==> src/rtl/axis_fir_unpack.sv <==
// axis_fir_unpack
// Converts beats of N complex samples carried as 18-bit two's-complement
// components in 24-bit lanes into 16-bit components. Each component is
// rounded (arithmetic right shift by SHIFT, round half up) and then
// saturated to the int16 range. Two-stage pipeline with a single global
// advance enable, so it runs one beat per clock and stalls as a whole.
//
// Optional build macro: AXIS_FIR_UNPACK_SAT_CNT_EN adds the 32-bit
// saturation event counter; without it sat_cnt is tied to zero.
//
// Ports
//   aclk, rst       clock, synchronous active-high reset
//   s_axis_*        input stream, tdata is 48*N bits (re/im at 48k, 48k+24)
//   m_axis_*        output stream, tdata is 32*N bits (re/im at 32k, 32k+16)
//   sat_flag        sticky, set when any component is clamped
//   sat_clr         clears sat_flag and sat_cnt, wins over same-cycle events
//   sat_cnt         saturating count of clamped components

module axis_fir_unpack #(
    parameter int unsigned N     = 8,
    parameter int unsigned SHIFT = 1
) (
    input  logic            aclk,
    input  logic            rst,
    input  logic            s_axis_tvalid,
    output logic            s_axis_tready,
    input  logic [48*N-1:0] s_axis_tdata,
    output logic            m_axis_tvalid,
    input  logic            m_axis_tready,
    output logic [32*N-1:0] m_axis_tdata,
    output logic            sat_flag,
    input  logic            sat_clr,
    output logic [31:0]     sat_cnt
);

    localparam int unsigned NC     = 2 * N;
    localparam int unsigned RndInt = (2 ** SHIFT) / 2;
    // One guard bit over the 18-bit input keeps the rounding add from wrapping.
    localparam logic signed [18:0] RndK   = 19'(RndInt);
    localparam logic signed [18:0] SatMax = 19'sd32767;
    localparam logic signed [18:0] SatMin = -19'sd32768;

    logic                    en;
    logic                    s1_valid_q;
    logic signed [18:0]      rnd  [NC];
    logic signed [18:0]      s1_q [NC];
    logic [NC-1:0]           clamp;
    logic [32*N-1:0]         sat_data;
    logic                    m_valid_q;
    logic [32*N-1:0]         m_data_q;
    logic                    sat_flag_q;
    logic                    ev_valid;
    logic                    unused_tdata;

    // Reset forces the enable high so the input side reads ready during reset.
    assign en            = rst || !m_valid_q || m_axis_tready;
    assign s_axis_tready = en;
    assign m_axis_tvalid = m_valid_q;
    assign m_axis_tdata  = m_data_q;
    assign sat_flag      = sat_flag_q;

    // Upper six bits of every 24-bit lane carry nothing.
    assign unused_tdata = ^s_axis_tdata;

    // A beat's saturation events are counted as it moves into stage 2.
    assign ev_valid = s1_valid_q && en;

    // Stage 1 input: sign-extend by one bit, add half an LSB, shift.
    always_comb begin
        for (int c = 0; c < NC; c++) begin
            rnd[c] = ($signed({s_axis_tdata[24*c+17], s_axis_tdata[24*c +: 18]}) + RndK)
                     >>> SHIFT;
        end
    end

    // Stage 2 input: clamp each rounded component to int16.
    always_comb begin
        clamp    = '0;
        sat_data = '0;
        for (int c = 0; c < NC; c++) begin
            if (s1_q[c] > SatMax) begin
                sat_data[16*c +: 16] = 16'h7fff;
                clamp[c]             = 1'b1;
            end else if (s1_q[c] < SatMin) begin
                sat_data[16*c +: 16] = 16'h8000;
                clamp[c]             = 1'b1;
            end else begin
                sat_data[16*c +: 16] = s1_q[c][15:0];
            end
        end
    end

    always_ff @(posedge aclk) begin
        if (rst) begin
            s1_valid_q <= 1'b0;
            m_valid_q  <= 1'b0;
            m_data_q   <= '0;
            for (int c = 0; c < NC; c++) begin
                s1_q[c] <= '0;
            end
        end else if (en) begin
            s1_valid_q <= s_axis_tvalid;
            m_valid_q  <= s1_valid_q;
            m_data_q   <= sat_data;
            for (int c = 0; c < NC; c++) begin
                s1_q[c] <= rnd[c];
            end
        end
    end

    always_ff @(posedge aclk) begin
        if (rst) begin
            sat_flag_q <= 1'b0;
        end else if (sat_clr) begin
            sat_flag_q <= 1'b0;
        end else if (ev_valid && (|clamp)) begin
            sat_flag_q <= 1'b1;
        end
    end

`ifdef AXIS_FIR_UNPACK_SAT_CNT_EN
    localparam int unsigned EvW = $clog2(NC + 1);

    logic [EvW-1:0] ev_cnt;
    logic [32:0]    cnt_sum;
    logic [31:0]    sat_cnt_q;

    always_comb begin
        ev_cnt = '0;
        if (ev_valid) begin
            for (int c = 0; c < NC; c++) begin
                ev_cnt = ev_cnt + EvW'(clamp[c]);
            end
        end
        cnt_sum = {1'b0, sat_cnt_q} + 33'(ev_cnt);
    end

    // Carry out of the 32-bit sum means the count pins at all-ones.
    always_ff @(posedge aclk) begin
        if (rst || sat_clr) begin
            sat_cnt_q <= '0;
        end else if (cnt_sum[32]) begin
            sat_cnt_q <= '1;
        end else begin
            sat_cnt_q <= cnt_sum[31:0];
        end
    end

    assign sat_cnt = sat_cnt_q;
`else
    assign sat_cnt = '0;
`endif

endmodule

==> config.mk <==
export PLATFORM = ihp-sg13g2
export DESIGN_NAME = axis_fir_unpack
export DESIGN_NICKNAME = d
export VERILOG_FILES = /design/src/rtl/axis_fir_unpack.sv
export SDC_FILE = /design/constraint.sdc
export NUM_CORES = 1
export LEC_CHECK = 0
export BUFFER_PORTS_ARGS = -buffer_cell sg13g2_buf_2
export CORE_MARGIN = 20
export CORE_UTILIZATION = 55
export CTS_BUF_LIST = sg13g2_buf_4 sg13g2_buf_8 sg13g2_buf_16
export DETAILED_ROUTE_END_ITERATION = 12
export PLACE_DENSITY = 0.79
export REMOVE_ABC_BUFFERS = 1
export SYNTH_ARGS = -nofsm -noshare
export SYNTH_HDL_FRONTEND = slang
export SYNTH_SLANG_ARGS = --single-unit
==> constraint.sdc <==
create_clock -name aclk -period 1.5 [get_ports aclk]
set_input_delay 0.3 -clock aclk [delete_from_list [all_inputs] [get_ports aclk]]
set_output_delay 0.3 -clock aclk [all_outputs]
set_load 0.05 [all_outputs]
Yosys cells after proc, flatten, opt, wreduce, memory -nomap -nowiden
Memory sizes are Yosys's and may differ from the RTL's.
Cells that the tools add are included.
Widths: inputs -> output; s select.
- register bits after elaboration: 259
- memory bits (writable): 304
- output and inout port bits: 291
- word-level logic and storage cells: 161
- memories kept: 1
- memory list (name ; depth ; width ; rd ports ; clocked after memory_dff ; wr ports ; line ; RTL):
    s1_q ; 16 ; 19 ; 16 ; 0 ; 16 ; 46 ; logic signed [18:0] s1_q [NC];
- $add $sub $neg: 16
- magnitude comparators: 32
- mux-type cells: 85
- bitwise gates (word level): 16
- reductions and logical operators: 7
- operators with widths (operator ; count):
    $mux 16 ; 32
    $add 18x2->19 const B ; 16
    $gt 19x16->1 const B ; 16
    $lt 19x16->1 const B ; 16
    $mux 19 ; 16
    $mux 1 ; 37
    $or 1x1->1 ; 16
    $reduce_or 16->1 ; 1
    $logic_and 1x1->1 ; 2
    $logic_or 1x1->1 ; 2
    $reduce_or 2->1 ; 1
    $logic_not 1->1 ; 1

Longest topological paths before layout
Gate-level depths: netlist of run 1.
- depth after elaboration: 7
- mapped depth: 8
- mapped depth without buffers: 5

Worst setup path after synthesis of run 1
No wires, ideal clock.
- path type: input port to flip-flop
- from: input port s_axis_tdata[192]
- to: memory s1_q[8][12] (netlist: s1_q[1][12])
- setup time: 0.128 ns
- data arrival time: 1.135 ns
- required time: 1.372 ns
- setup slack: 0.237 ns
- stages: 7
- buffers on the path: 2
- path through: buf_8 nand4_1 nor4_2 buf_4 nand4_1 xor2_1 o21ai_1
- RTL lines (item ; line ; RTL):
    start, declared ; 27 ; input logic [48*N-1:0] s_axis_tdata,
    end, declared ; 46 ;

==> metrics.yaml, run 1 <==
final_util_pct: 71.2
die-width_um: 339
gp_congestion: 0.619
rsz0062_at_grt: "false"
grtUsageTotal_pct: 12.0
clock_skew_ps: 12.5
clock-sinks: 547
grt_pass1_wl_um: 161000
final_common_cell: "buf_2"
setup.worst_path.class: "reg2reg"
firstDrtPassIters: 5
wl_metal4_um: 4090
post-route-period-util_pct: 89.9
num_vias: 22400
grt_max_degree: 17
core-area_sq_um: 88000
rrSetupSlack_ps: 150
crit_path_frequent_cell: "buf_1"
path_depth: 8
pre_cts_ws_ps: -249
drc: 0
clk_path_buf_depth: 3
numCtsBuffers: 86
max_freq_ghz: 0.741
period_minus_slack_ps: 1350
grt_pass1_vias: 22300
worstSetupEndpointType: "flop"
rr_worst_depth: 8
antenna_found_initial: 0
syn_inst: 2953
drv_fanout: 1
fin_cells: 4138
hold_path_class: "in2reg"
slew_headroom_pct: 83.7
tns_ps: 0
ys_warn_count: 1
cts.clk_slew.worst_paths_ps: 20
critPathMaxFanout: 8
antenna_left: 0
final_nets: 4517
route.metal3.wl_um: 46400
final-setup-viol-count: 0
slowest_delay_ps: 220
maxCapViolCount: 0
wl_um: 108000
detailed_place_hpwl_um: 88000
boundaryPins: 680
metal2Wirelength_um: 57200
core.rowCount: 78
htreeDepth: 4
cp.required_ps: 1720
regToRegEndpoint: "s1_q[1][97]"
hold_violations: 0
grt-ovfl-total: 0
drt_iter0_drc: 1164
path_buf_inv: 5
crit_arrival_ps: 1570
nFillCells: 3980
crit_chain: "nand2b_2, nor2_2, buf_2, buf_4, buf_1, buf_1, a22oi_1, inv_1"
die_h_um: 339
r2r-start: "m_axis_tvalid"
portBuffers: 551
ir_worst_vdd_v: 0.0191
hold_slack_ps: 128
synth_area_per_cell_sq_um: 16.6
drive_gt1_share_pct: 19.0
slowest_stage: "buf_1"
die_area_sq_um: 115000
avgRoutedWirePerCell_um: 26.0
clk_latency_ps: 340
start_util_pct: 55.8
cts-root-buf: "buf_16"
syn_area_sq_um: 49100
leakagePower_nw: 2020
outcome: "complete, but fails checks"
cts_tree: "done"
powerDensity_nw_per_um2: 627
synthFlopType: "dfrbpq_1"
start_kind: "flop"
cp_top_family: "buffers and inverters"
tap_cells: 0
endpoint: "s1_q[1][97]"
via_per_inst: 5.41
ys_types: 32
synth_seq_area_share_pct: 54.5
slew_violations: 0
worst_pin_slew_ps: 409
ys_ff_latch: 547
cp-startpoint: "m_axis_tvalid"
final_cell_mix: "buf_2 (616), dfrbpq_1 (547), tiehi (547), nand2_1 (466), o21ai_1 (388)"
antenna_cells: 0
place_inst: 4039
area_growth_pct: 27.5
fin_ws_ps: 151
violations: "max-fanout violations"
==> metrics by stage <==
stage               cell area (sq um)  power [mW]
floorplan                       50100        23.9
CTS                             62600        39.3
global route                    62600        40.3
finish                          62600        39.3
detailed placement              58200        25.4
global placement                58100        25.3
==> logic make-up (layout without fill, tap and decap cells) <==
group,after synthesis,count (layout),share of synthesized area (%)
other,2,579,0.0295
multiplexers,4,4,0.148
XOR/XNOR,270,270,7.98
buffers and inverters,519,1127,8.59
flip-flops,547,547,54.5
AND/OR/NAND/NOR,1041,1041,17.5
AO/OA/AOI/OAI,570,570,11.2
==> per-layer routing <==
metal | vias up | track usage [%] | share of wire, %
Metal1 | 11900 | - | -
Metal3 | 499 | 18.8 | 43
Metal5 | - | 0 | 0.050
Metal2 | 10000 | 30.0 | 53
Metal4 | 4 | 0.396 | 3.8
==> worst min path at each step <==
stage	from	end	slack (ps)	depth (start not counted)
final	rst	m_axis_tvalid	130	2
after detailed placement	m_axis_tdata[197]	m_axis_tdata[197]	280	2
after floorplan	s1_q[0][107]	s1_q[0][107]	260	2
after global routing	rst	m_axis_tvalid	30	2
after global placement	m_axis_tdata[209]	m_axis_tdata[209]	270	2
after CTS	rst	m_axis_tvalid	70	2
==> Yosys cell counts (25+ instances only) <==
cell,instances,area [sq um]
nand3_1,94,853
buf_8,27,637
inv_1,190,1030
nand4_1,74,806
xnor2_1,126,1830
o21ai_1,388,3520
and2_1,25,227
buf_2,109,989
xor2_1,144,2090
and4_1,36,523
a22oi_1,165,1790
dfrbpq_1,547,26800
nand2_1,466,3380
nor2_1,285,2070
buf_1,175,1270
==> cell type report <==
cell class / instances / area [sq um] / share of cell area (%)
inverter: 190 / 1040 / 1.66
timing repair buffer: 839 / 8050 / 12.9
clock buffer: 98 / 4450 / 7.10
multi-input combinational: 1885 / 18100 / 28.9
sequential: 547 / 26800 / 42.8
tie: 579 / 4200 / 6.71
==> worst reg2reg max path: cells and delay by family, from the launching register on <==
kind,cells,stage delay (ps)
buffers and inverters,5,710
AND/OR/NAND/NOR,2,210
flip-flops,1,200
AO/OA/AOI/OAI,1,110
==> timing repair <==
action | CTS | global route
pin swaps | 0 | 1
setup buffers | 0 | 2
gates resized for setup | 4 | 2
endpoints found under the hold margin | 0 | 0
hold buffers | 0 | 0
gates cloned | 0 | 0
setup endpoints to repair | 9 | 35
==> report_power, final <==
part | internal (mW) | switching (mW)
combinational | 1.23 | 2.65
clock | 9.47 | 4.47
sequential | 21.1 | 0.392
total | 31.8 | 7.50
==> registers in the layout, summed over array words and instances (netlist names) <==
signal         cells
s1_q             288
m_axis_tdata     256
sat_flag           1
s1_valid_q         1
m_axis_tvalid      1
Note: power is estimated with default switching activity, not from simulation.
==> run 2: changes to the inputs <==
--- a/config.mk
+++ b/config.mk
@@ -7,10 +7,11 @@
 export LEC_CHECK = 0
 export BUFFER_PORTS_ARGS = -buffer_cell sg13g2_buf_2
 export CORE_MARGIN = 20
-export CORE_UTILIZATION = 55
+export CORE_UTILIZATION = 50
 export CTS_BUF_LIST = sg13g2_buf_4 sg13g2_buf_8 sg13g2_buf_16
+export CTS_CLUSTER_SIZE = 5
 export DETAILED_ROUTE_END_ITERATION = 12
-export PLACE_DENSITY = 0.79
+export PLACE_DENSITY = 0.72
 export REMOVE_ABC_BUFFERS = 1
 export SYNTH_ARGS = -nofsm -noshare
 export SYNTH_HDL_FRONTEND = slang
==> metrics.yaml, run 2 (same netlist as run 1, synthesis figures left out) <==
htreeDepth: 4  # unchanged
final_nets: 4541  # was 4517
pre_cts_ws_ps: -228  # was -249 ps
gp_congestion: 0.644  # was 0.619
avgRoutedWirePerCell_um: 26.7  # was 26.0 um
largest-register: "s1_q"  # unchanged
clock-sinks: 547  # unchanged
final-setup-viol-count: 0  # unchanged
setup.worst_path.class: "reg2reg"  # unchanged
fin_ws_ps: 138  # was 151 ps
grt_max_degree: 17  # unchanged
period_minus_slack_ps: 1360  # was 1350 ps
portBuffers: 551  # unchanged
crit_arrival_ps: 1570  # about the same
die_area_sq_um: 125000  # was 115000 sq um
clock_skew_ps: 12.5  # about the same
antenna_found_initial: 0  # unchanged
slew_headroom_pct: 83.4  # was 83.7%
die_h_um: 353  # was 339 um
critPathMaxFanout: 8  # unchanged
slowest_delay_ps: 210  # was 220 ps
area_growth_pct: 29.7  # was 27.5%
hold_violations: 0  # unchanged
wl_um: 111000  # was 108000 um
final_cell_mix: "buf_2 (614), tiehi (547), dfrbpq_1 (546), nand2_1 (466), o21ai_1 (388)"  # was buf_2 (616), dfrbpq_1 (547), tiehi (547), nand2_1 (466), o21ai_1 (388)
worstSetupEndpointType: "flop"  # unchanged
die-width_um: 353  # was 339 um
leakagePower_nw: 2510  # was 2020 nW
outcome: "complete, but fails checks"  # unchanged
core-area_sq_um: 97000  # was 88000 sq um
worst_pin_slew_ps: 416  # was 409 ps
core.rowCount: 82  # was 78
final_common_cell: "buf_2"  # unchanged
cts.clk_slew.worst_paths_ps: 20  # about the same
grtUsageTotal_pct: 11.3  # was 12.0%
via_per_inst: 5.23  # was 5.41
cts_tree: "done"  # unchanged
drc: 0  # unchanged
cp.required_ps: 1710  # was 1720 ps
violations: "max-fanout violations"  # unchanged
antenna_left: 0  # unchanged
grt_pass1_vias: 22800  # was 22300
grt-ovfl-total: 0  # unchanged
post-route-period-util_pct: 90.8  # was 89.9%
numCtsBuffers: 127  # was 86
firstDrtPassIters: 5  # unchanged
tns_ps: 0  # unchanged
drv_fanout: 1  # unchanged
tap_cells: 0  # unchanged
grt_pass1_wl_um: 164000  # was 161000 um
slew_violations: 0  # unchanged
num_vias: 21700  # was 22400
maxCapViolCount: 0  # unchanged
clk_latency_ps: 350  # was 340 ps
detailed_place_hpwl_um: 89900  # was 88000 um
drive_gt1_share_pct: 19.4  # was 19.0%
start_util_pct: 50.7  # was 55.8%
powerDensity_nw_per_um2: 674  # was 627 nW/um^2
clk_path_buf_depth: 3  # unchanged
antenna_cells: 0  # unchanged
largest_register_ffs: 288  # unchanged
start_kind: "flop"  # unchanged
max_freq_ghz: 0.734  # was 0.741 GHz
crit_chain: "nand2b_2, nor2_2, buf_8, buf_8, buf_8, buf_8, buf_1, buf_4, nand2_1, o21ai_1"  # was nand2b_2, nor2_2, buf_2, buf_4, buf_1, buf_1, a22oi_1, inv_1
hold_path_class: "in2reg"  # unchanged
boundaryPins: 680  # unchanged
hold_slack_ps: 136  # was 128 ps
cts-root-buf: "buf_16"  # unchanged
ir_worst_vdd_v: 0.0110  # was 0.0191 V
rsz0062_at_grt: "false"  # unchanged
drt_iter0_drc: 911  # was 1164
crit_path_frequent_cell: "buf_8"  # was buf_1
slowest_stage: "dfrbpq_2"  # was buf_1
-- run 2: cell type report --
cell class / instances / area, sq um
clock buffers: 130 / 5880
fillers: 4789 / 33200
inverters: 190 / 1040
multi-input cells: 1885 / 18100
flip-flops and latches: 547 / 26800
tie cells: 579 / 4200
repair buffers: 822 / 7730
-- run 2: repair_timing --
| item | in CTS | in global routing |
|---|---|---|
| pin swaps | 1 | 0 |
| hold buffers | 0 | 0 |
| resized for setup | 6 | 2 |
| setup buffers | 1 | 0 |
| setup endpoints to repair | 13 | 13 |
-- run 2: power by group --
| group | total, mW | switching [mW] | internal [mW] |
|---|---|---|---|
| clock | 17.6 | 5.17 | 12.5 |
| sequential | 21.5 | 0.401 | 21.1 |
| combinational | 3.89 | 2.65 | 1.23 |
-- run 2: through the flow --
stage	total power, mW	util [%]	cell area [sq um]	instances
2_1_floorplan	23.9	-	50100	3201
3_3_place_gp	25.4	59.6	57800	4019
3_5_place_dp	25.4	59.6	57800	4022
4_1_cts	43.1	65.7	63700	4153
5_1_grt	44.1	65.7	63800	4153
6_report	43.0	65.7	63800	4153
-- run 2: metal layers --
layer	part of all wire, %	vias to the layer above	global-route usage (%)	routed length [um]
Metal3	52	283	21.6	58100
Metal4	1.3	4	0.0805	1420
Metal2	46	9484	23.7	51200
Metal1	-	11900	-	-
Metal5	0.015	-	0	17
-- run 2: final timing paths --
check	endpoint	slack, ps	startpoint	depth (start not counted)
worst max-delay path	m_axis_tdata[142]	140	m_axis_tvalid	10
worst min-delay path	s1_q[0][132]	140	s_axis_tdata[161]	3
worst max register to register	m_axis_tdata[142]	140	m_axis_tvalid	10
worst min register to register	s1_q[0][29]	280	s1_q[0][29]	2
-- run 2: worst max-delay path, delay by kind of cell, from the launching register on --
family / cells / cell delay [ps]
buffers and inverters: 6 / 690
and+or+nand+nor: 3 / 270
DFF: 1 / 210
AOI/OAI and AO/OA: 1 / 50
